File: config.mk
export PLATFORM = asap7
export DESIGN_NAME = regfile_host
export DESIGN_NICKNAME = d
export VERILOG_FILES = /design/src/rtl/regfile_pkg.sv /design/src/rtl/regfile_host.sv
export SDC_FILE = /design/constraint.sdc
export NUM_CORES = 1
export LEC_CHECK = 0
export CAP_MARGIN = 10
export CORE_MARGIN = 2
export CORE_UTILIZATION = 57
export CORNER = BC
export DETAILED_ROUTE_END_ITERATION = 6
export DONT_BUFFER_PORTS = 1
export GPL_ROUTABILITY_DRIVEN = 0
export PLACE_DENSITY = 0.72
export REMOVE_ABC_BUFFERS = 1
export SKIP_CTS_REPAIR_TIMING = 1
export SYNTH_ARGS = -nofsm -noshare
export SYNTH_HDL_FRONTEND = slang
export SYNTH_SLANG_ARGS = --single-unit
File: constraint.sdc
# times in ps, capacitances in fF
create_clock -name CLK -period 330 [get_ports CLK]
set_clock_uncertainty 5 [all_clocks]
set_input_delay 16.5 -clock CLK [delete_from_list [all_inputs] [get_ports CLK]]
set_output_delay 16.5 -clock CLK [all_outputs]
set_load 10 [all_outputs]
File: src/rtl/regfile_pkg.sv
// regfile_pkg
// Shared definitions for the 8x16 register file and the command host that
// drives its access port.
//   REGFILE_ADDR_W / REGFILE_DATA_W : geometry of the register file
//   state_t                         : host FSM states (IDLE, WR, RD, CAP, RSP)
//   cmd_t                           : one host command (write flag, address, data)
package regfile_pkg;

    localparam int REGFILE_ADDR_W = 3;
    localparam int REGFILE_DATA_W = 16;

    typedef enum logic [2:0] {
        IDLE = 3'd0,
        WR   = 3'd1,
        RD   = 3'd2,
        CAP  = 3'd3,
        RSP  = 3'd4
    } state_t;

    typedef struct packed {
        logic                      write;
        logic [REGFILE_ADDR_W-1:0] addr;
        logic [REGFILE_DATA_W-1:0] wdata;
    } cmd_t;

endpackage

File: src/rtl/regfile_host.sv
// regfile_host
// Command-driven host for the register file. It takes one read or write
// command at a time, strobes the register file, and returns a response.
// Only one transaction is ever outstanding.
//
// Optional feature: define REGFILE_HOST_READBACK_EN to follow every write
// with a verify read of the same address. rsp_err then flags a readback
// that differs from the written data. Without it, rsp_err is tied to 0.
//
// Ports:
//   CLK, RST            clock; synchronous active-high reset
//   cmd_valid/cmd_ready command handshake (ready only while IDLE)
//   cmd_write/addr/wdata command payload
//   rsp_valid/rsp_ready response handshake
//   rsp_rdata, rsp_err  response payload, held stable while in RSP
//   WrEn, RdEn          register-file strobes (registered, never both high)
//   Address, WrData     register-file address and write data (registered)
//   RdData              register-file read data, valid the cycle after RdEn
module regfile_host
    import regfile_pkg::*;
#(
    parameter int DATA_W = REGFILE_DATA_W,
    parameter int ADDR_W = REGFILE_ADDR_W
) (
    input  logic              CLK,
    input  logic              RST,
    input  logic              cmd_valid,
    output logic              cmd_ready,
    input  logic              cmd_write,
    input  logic [ADDR_W-1:0] cmd_addr,
    input  logic [DATA_W-1:0] cmd_wdata,
    output logic              rsp_valid,
    input  logic              rsp_ready,
    output logic [DATA_W-1:0] rsp_rdata,
    output logic              rsp_err,
    output logic              WrEn,
    output logic              RdEn,
    output logic [ADDR_W-1:0] Address,
    output logic [DATA_W-1:0] WrData,
    input  logic [DATA_W-1:0] RdData
);

    state_t state;
    state_t state_nxt;
    logic   accept;

    // Next-state decode. A command is accepted only in IDLE. Reads go through
    // RD then CAP because the register file returns data one cycle after RdEn.
    always_comb begin
        state_nxt = state;
        cmd_ready = (state == IDLE);
        accept    = cmd_valid && (state == IDLE);
        case (state)
            IDLE: begin
                if (accept) begin
                    state_nxt = cmd_write ? WR : RD;
                end
            end
`ifdef REGFILE_HOST_READBACK_EN
            WR:      state_nxt = RD;
`else
            WR:      state_nxt = RSP;
`endif
            RD:      state_nxt = CAP;
            CAP:     state_nxt = RSP;
            RSP: begin
                if (rsp_ready) begin
                    state_nxt = IDLE;
                end
            end
            default: state_nxt = IDLE;
        endcase
    end

    // State register and strobe outputs. The strobes are computed from the
    // next state so they are registered yet coincide exactly with WR/RD.
    // RSP is likewise mirrored into rsp_valid.
    always_ff @(posedge CLK) begin
        if (RST) begin
            state     <= IDLE;
            WrEn      <= 1'b0;
            RdEn      <= 1'b0;
            rsp_valid <= 1'b0;
        end else begin
            state     <= state_nxt;
            WrEn      <= (state_nxt == WR);
            RdEn      <= (state_nxt == RD);
            rsp_valid <= (state_nxt == RSP);
        end
    end

    // The command latch is Address/WrData themselves. They are loaded on the
    // accept edge so they are already valid in the WR/RD cycle, and they hold
    // until the next accepted command.
    always_ff @(posedge CLK) begin
        if (RST) begin
            Address <= '0;
            WrData  <= '0;
        end else if (accept) begin
            Address <= cmd_addr;
            WrData  <= cmd_wdata;
        end
    end

    // Response data is cleared when a command is accepted, so a plain write
    // answers with zero. It is loaded only in CAP and holds through RSP.
    always_ff @(posedge CLK) begin
        if (RST) begin
            rsp_rdata <= '0;
        end else if (accept) begin
            rsp_rdata <= '0;
        end else if (state == CAP) begin
            rsp_rdata <= RdData;
        end
    end

`ifdef REGFILE_HOST_READBACK_EN
    logic wr_q;

    // Readback compare. CAP is reached after either a read or a verify read.
    // Only the verify read of a write compares the returned word with the
    // data just written (still held in WrData).
    always_ff @(posedge CLK) begin
        if (RST) begin
            wr_q    <= 1'b0;
            rsp_err <= 1'b0;
        end else if (accept) begin
            wr_q    <= cmd_write;
            rsp_err <= 1'b0;
        end else if (state == CAP) begin
            rsp_err <= wr_q && (RdData != WrData);
        end
    end
`else
    assign rsp_err = 1'b0;
`endif

endmodule

# Word level (Yosys, flattened, before mapping)
# Cells that the tools add are included.
totals:
  out_inout_bits: 40
  input_bits: 40
  regBits: 41
classes:
  n_reduce_logical: 4
  eq_ne: 7
  muxes: 4
ops:
  columns: ["op", "count"]
  rows:
  - ["$pmux 3 s4", 1]
  - ["$eq 3x2->1 const B", 3]
  - ["$eq 3x1->1 const B", 2]
  - ["$eq 3x3->1 const B", 2]
  - ["$mux 3", 2]
  - ["$reduce_or 2->1", 2]
  - ["$logic_not 3->1", 1]
  - ["$mux 2", 1]
  - ["$logic_and 1x1->1", 1]

# Longest topological paths before layout
# Gate-level depths: netlist (run 1).
depth:
  ltp_word: 5
  mapped_depth: 5
  depth_no_buf: 3

# Worst setup path before layout (run 1)
# OpenSTA, ideal clock, no wires.
synth_timing:
  kind: "reg-to-reg"
  startpoint: "reg rsp_valid (netlist name)"
  endpoint: "reg rsp_rdata[10]"
  stages_incl_launch_ff: 5
  t_arrival_ps: 158.0
  slack_ps: 156.9
  synth_period_minus_slack_ps: 173.1
  path_cell_list: "DFFHQNx1 -> INVx2 -> BUFx2 -> OR4x1 -> OA211x2"
synth_lines:
  columns: ["item", "line_no", "source"]
  rows:
  - ["end signal, assigned", "regfile_host.sv:113", "rsp_rdata <= RdData;"]
  - ["end, declared", "regfile_host.sv:34", "output logic [DATA_W-1:0] rsp_rdata,"]

# Final worst setup path (run 1)
layout_timing:
  startpoint: "reg state[0]"
  endpoint: "reg WrData[2]"
layout_between:
  elab_chain_len: 2
layout_lines:
  columns: ["item", "line_no", "source"]
  rows:
  - ["start, declared", "regfile_host.sv:43", "state_t state;"]
  - ["start signal, assigned", "regfile_host.sv:85", "state <= state_nxt;"]
  - ["$logic_not 3->1", "regfile_host.sv:52", "accept = cmd_valid && (state == IDLE);"]
  - ["$logic_and 1x1->1", "regfile_host.sv:52", null]
  - ["end signal, assigned", "regfile_host.sv:101", "WrData <= cmd_wdata;"]
  - ["end, declared", "regfile_host.sv:39", "output logic [DATA_W-1:0] WrData,"]
# Every way passes these cells.
# A chain may end at the register's enable or synchronous reset.

==> results of run 1 <==
[flip-flops by register name, indices dropped and copies added, names as in the netlist]
signal / flops
RdEn: 1
WrEn: 1
rsp_valid: 1
WrData: 16
state: 2
Address: 3
rsp_rdata: 16
[critical path, delay by kind of cell, from the launching register on]
kind / cells / cell delay [ps]
simple gates: 2 / 87
flops: 1 / 81
compound gates: 1 / 32
buf+inv: 1 / 14
[through the flow]
stage | hold slack [ps] | area [um2] | worst slack, ps | util
floorplan | 6.234 | 20.88 | 135.5 | -
global placement | 6.728 | 22.16 | 121.2 | 0.6061
detailed placement | 6.763 | 22.16 | 114.8 | 0.6061
CTS | -36.96 | 22.83 | 115.1 | 0.6244
global route | 2.154 | 28.96 | 96.68 | 0.7919
finish | 3.726 | 28.96 | 100.2 | 0.7919
[kinds of logic after synthesis]
| kind of cell | Yosys count | share of synthesized area |
|---|---|---|
| buffers and inverters | 54 | 0.1369 |
| DFF | 40 | 0.5291 |
| other | 1 | 0.001984 |
| AOI/OAI and AO/OA | 38 | 0.2136 |
| and+or+nand+nor | 26 | 0.1184 |
[power by group]
group | internal [mW] | switching (mW) | total [mW]
sequential | 0.199 | 0.00925 | 0.208
clock | 0.0448 | 0.0557 | 0.100
combinational | 0.0325 | 0.0669 | 0.0995
total | 0.276 | 0.132 | 0.408
[routing by layer]
layer  GRT usage  part of all wire
M7             0                 0
M6             0                 0
M5       0.04542              0.12
M4       0.05286              0.16
M3       0.08991              0.43
M2       0.08737              0.30
[area by class of cell]
class	count	area, um2
tie	1	0.04374
inverter	42	1.852
tap	44	1.283
sequential	40	11.66
fill	175	7.611
multi-input combinational	64	7.319
timing repair buffer	84	6.124
clock buffer	7	0.6707
[synth_stat cells]
library cell and count:
BUFx4f 1, AND4x1 2, INVx2 1, BUFx2 6, AO22x1 19, AND2x2 3
BUFx3 2, AOI21x1 1, NOR2x2 1, NAND2x1 1, AND3x1 2, INVx1 41
DFFHQNx1 40, TIELOx1 1, OA211x2 16, AO32x1 2, OR4x1 17, BUFx6f 3
[how the worst max path moves through the flow]
stage | startpoint | to | depth (start not counted)
3_5_place_dp | state[0] | Address[0] | 3
5_1_grt | state[0] | WrData[2] | 4
6_report | state[0] | WrData[2] | 4
3_3_place_gp | state[0] | WrData[4] | 3
2_1_floorplan | state[0] | state[0] | 3
4_1_cts | state[0] | Address[0] | 3
==> flow_summary.json, run 1 <==
{
  "place_inst": 191,
  "reg2reg_depth": 4,
  "ios": 80,
  "hold_viol": 0,
  "viasPerCell": 6.518,
  "crit_arrival_ps": 256,
  "cp-end-kind": "flop",
  "leakagePower_nw": 16.51,
  "crit_chain": "AND2x2 -> AND4x1 -> AO22x1 -> BUFx2",
  "pwr_density_cell_nw_per_um2": 14100,
  "via_count": 1838,
  "drc": 0,
  "clockRootBuffer": "BUFx2",
  "regToRegSetupSlack_ps": 100,
  "grt_max_degree": 36,
  "fin_tns_setup_ps": 0,
  "ir_drop_uv": 4391,
  "synthCells": 159,
  "hold_start": "cmd_write",
  "grt_pass1_vias": 1283,
  "max_cap_violations": 0,
  "slowest_delay_ps": 81,
  "hold_end": "state[1]",
  "start_util": 0.6029,
  "hpwl_um": 380,
  "port_buffers": 0,
  "die_h_um": 10.22,
  "post-route-period-util": 0.6964,
  "m3_length_um": 248,
  "cts_sinks": 40,
  "die_w_um": 10.22,
  "synthTopCellsByArea": "DFFHQNx1 53%, AO22x1 11%, OA211x2 8.5%, INVx1 8.1%, OR4x1 7.9%",
  "route.m4.wl_um": 92,
  "ys_ff_latch": 40,
  "cts_buffers": 5,
  "area_growth_pct": 31.35,
  "setup_viol": 0,
  "power_uw": 408.3,
  "report.final.slew_viol_count": 0,
  "clock_latency_ps": 38,
  "yosysUniqueCellTypes": 18,
  "status": "completed",
  "synth_top_area_frac": 0.5291,
  "clock_path_buffers": 2,
  "crit_fanout": 23,
  "rows": 22,
  "cts_tree": "built",
  "final_cell_mix": "90 x BUFx2, 41 x INVx1, 40 x DFFHQNx1, 19 x AO22x1, 17 x OR4x1",
  "grt_use_total": 0.05457,
  "syn_area_um2": 22.05,
  "ant_nets": 0,
  "layout_min_cycle_time_ps": 229.8,
  "max_slew_margin": 0.6875,
  "initialDrtViolationCount": 72,
  "diodes": 0,
  "cpMaxStageDelayCell": "DFFHQNx1",
  "r2r-end": "WrData[2]",
  "worst_pin_slew_ps": 100.0,
  "ys_warn_count": 1,
  "m2Wirelength_um": 171,
  "rsz0062_at_grt": "false",
  "layoutNonFillerInstCount": 282,
  "final_common_cell": "BUFx2",
  "holdPathStages": 4,
  "core_um2": 36.57,
  "yosys.area.top_type": "DFFHQNx1",
  "start_kind": "flop",
  "avgSynthCellArea_um2": 0.1386,
  "worst-setup-path-type": "flop to flop",
  "wl_um": 579,
  "ys_seq_area_frac": 0.5291,
  "clock.fmax_mhz": 4351,
  "required_ps": 356,
  "worst_hold_path_type": "input port to flop",
  "drt_pass1_iterations": 2,
  "final_nets": 278,
  "grt_first_pass_wirelength_um": 681,
  "cts.clk_slew.worst_paths_ps": 24,
  "die-area_um2": 104.4,
  "wire_per_inst_um": 2.053,
  "overflow": 0,
  "r2r-start": "state[0]",
  "htree_levels": 2,
  "drive_above_1_share": 0.4706
}
Power figures use the tool's default switching activity.
==> inputs of run 2 (changes only) <==
--- a/config.mk
+++ b/config.mk
@@ -7,12 +7,12 @@
 export LEC_CHECK = 0
 export CAP_MARGIN = 10
 export CORE_MARGIN = 2
-export CORE_UTILIZATION = 57
+export CORE_UTILIZATION = 55
 export CORNER = BC
 export DETAILED_ROUTE_END_ITERATION = 6
 export DONT_BUFFER_PORTS = 1
 export GPL_ROUTABILITY_DRIVEN = 0
-export PLACE_DENSITY = 0.72
+export PLACE_DENSITY = 0.73
 export REMOVE_ABC_BUFFERS = 1
 export SKIP_CTS_REPAIR_TIMING = 1
 export SYNTH_ARGS = -nofsm -noshare
==> constraint.sdc (replaced) <==
# times in ps, capacitances in fF
create_clock -name CLK -period 190 [get_ports CLK]
set_clock_uncertainty 5 [all_clocks]
set_input_delay 9.5 -clock CLK [delete_from_list [all_inputs] [get_ports CLK]]
set_output_delay 9.5 -clock CLK [all_outputs]
set_load 10 [all_outputs]
==> run 2 against run 1 <==
Compared with the run above:
- cell count rose by 9.6%
- first-iteration DRC count fell by 47%
- worst setup slack worse by 87 ps
- total power up 79%
- cell area up 7.8%
- combinational power up 100%
- sequential share of layout area is 2.9 points lower
- routed wire length rose by 11%
- clock-buffer cell count is the same
- sequential power grew 70%
- die area up 2.2%
==> flow_summary.json, run 2 (synthesis gave the netlist of run 1 again) <==
{
  "status": "completed",
  "crit_fanout": 11,
  "ios": 80,
  "m3_length_um": 291,
  "core_um2": 37.21,
  "final_cell_mix": "97 x BUFx2, 41 x INVx1, 40 x DFFHQNx1, 20 x BUFx3, 19 x AO22x1",
  "port_buffers": 0,
  "cts.clk_slew.worst_paths_ps": 25,
  "grt_use_total": 0.05781,
  "die_w_um": 10.33,
  "drive_above_1_share": 0.5245,
  "comb_power_share": 0.277,
  "ir_drop_uv": 7341,
  "overflow": 0,
  "switchingPower_uw": 235.3,
  "slowest_delay_ps": 50,
  "htree_levels": 2,
  "cts_buffers": 5,
  "drc": 0,
  "drt_pass1_iterations": 3,
  "cpMaxStageDelayCell": "DFFHQNx1",
  "rsz0062_at_grt": "false",
  "worst-setup-path-type": "flop to primary output",
  "crit_chain": "BUFx3 -> AND3x1",
  "cp-end-kind": "primary output",
  "reg_top3": "WrData x16, rsp_rdata x16, Address x3",
  "start_kind": "flop",
  "route.m4.wl_um": 103,
  "wl_um": 640,
  "viasPerCell": 6.392,
  "rows": 22,
  "crit_arrival_ps": 162,
  "start_util": 0.5925,
  "clockRootBuffer": "BUFx2",
  "max_cap_violations": 0,
  "post-route-period-util": 0.9284,
  "grt_pass1_vias": 1452,
  "final_nets": 305,
  "worst_pin_slew_ps": 79.41,
  "cts_tree": "built",
  "swShare": 0.3214,
  "clock_latency_ps": 38,
  "via_count": 1975,
  "clkPwrFrac": 0.239,
  "fin_tns_setup_ps": 0,
  "grt_first_pass_wirelength_um": 763,
  "die-area_um2": 106.7,
  "cts_sinks": 40,
  "leakagePower_nw": 18.76,
  "wire_per_inst_um": 2.071,
  "final_common_cell": "BUFx2",
  "setup_viol": 0,
  "report.final.slew_viol_count": 0,
  "ant_nets": 0,
  "required_ps": 176,
  "whs_ps": 1.731,
  "hold_viol": 0,
  "max_slew_margin": 0.7518,
  "initialDrtViolationCount": 38,
  "clock_path_buffers": 2,
  "hpwl_um": 416,
  "fillers": 154,
  "pwr_density_cell_nw_per_um2": 23450,
  "worst_hold_path_type": "input port to flop",
  "power_uw": 732.0,
  "die_h_um": 10.33,
  "layout_min_cycle_time_ps": 176.4,
  "sequentialPowerShare": 0.484,
  "clock.fmax_mhz": 5669,
  "diodes": 0,
  "grt_max_degree": 36,
  "m2Wirelength_um": 184,
  "p_int_uw": 496.7,
  "final_core_util": 0.8390,
  "area_growth_pct": 41.60
}
## run 2: cell types whose count changed in the layout (fill, tap and decap cells not counted), sizes merged
cell	change
BUF	+27
## run 2: final cells by class
class,count,area (um2),share of cell area
Timing Repair Buffer,111,8.384,0.2686
Sequential cell,40,11.66,0.3737
Tie cell,1,0.04374,0.001401
Inverter,42,1.852,0.05932
Clock buffer,7,0.6707,0.02149
Multi-Input combinational cell,64,7.319,0.2345
Tap cell,44,1.283,0.04110
## run 2: worst paths after layout
path	startpoint	cells past startpoint	endpoint	slack, ps
worst min register to register	rsp_rdata[11]	2	rsp_rdata[11]	48
worst max-delay path	state[1]	2	cmd_ready	14
worst max register to register	state[0]	5	WrData[6]	15
worst min-delay path	cmd_wdata[10]	4	WrData[10]	2
## run 2: worst max-delay path: cells and delay by family, from the launching register on
family	cells	cell delay, ps
buffers and inverters	1	24
and+or+nand+nor	1	46
DFF	1	50
## run 2: routing by layer
| layer | part of all wire | global-route usage |
|---|---|---|
| M2 | 0.29 | 0.09555 |
| M3 | 0.45 | 0.09440 |
| M4 | 0.16 | 0.05163 |
| M5 | 0.095 | 0.04924 |
| M6 | 0 | 0 |
| M7 | 0 | 0 |
## run 2: through the flow
step / worst slack, ps / cell area (um2) / std cells
2_1_floorplan: -4.528 / 20.88 / 147
5_1_grt: 9.278 / 31.22 / 309
3_3_place_gp: 23.77 / 23.91 / 211
4_1_cts: 13.42 / 24.58 / 218
6_report: 13.61 / 31.22 / 309
3_5_place_dp: 17.86 / 23.91 / 211
## run 2: power by group through the flow
stage	combinational (mW)	sequential, mW	clock [mW]
floorplan	0.118	0.372	0
global placement	0.151	0.366	0
detailed placement	0.153	0.367	0
CTS	0.153	0.354	0.177
global route	0.209	0.355	0.183
finish	0.203	0.354	0.175
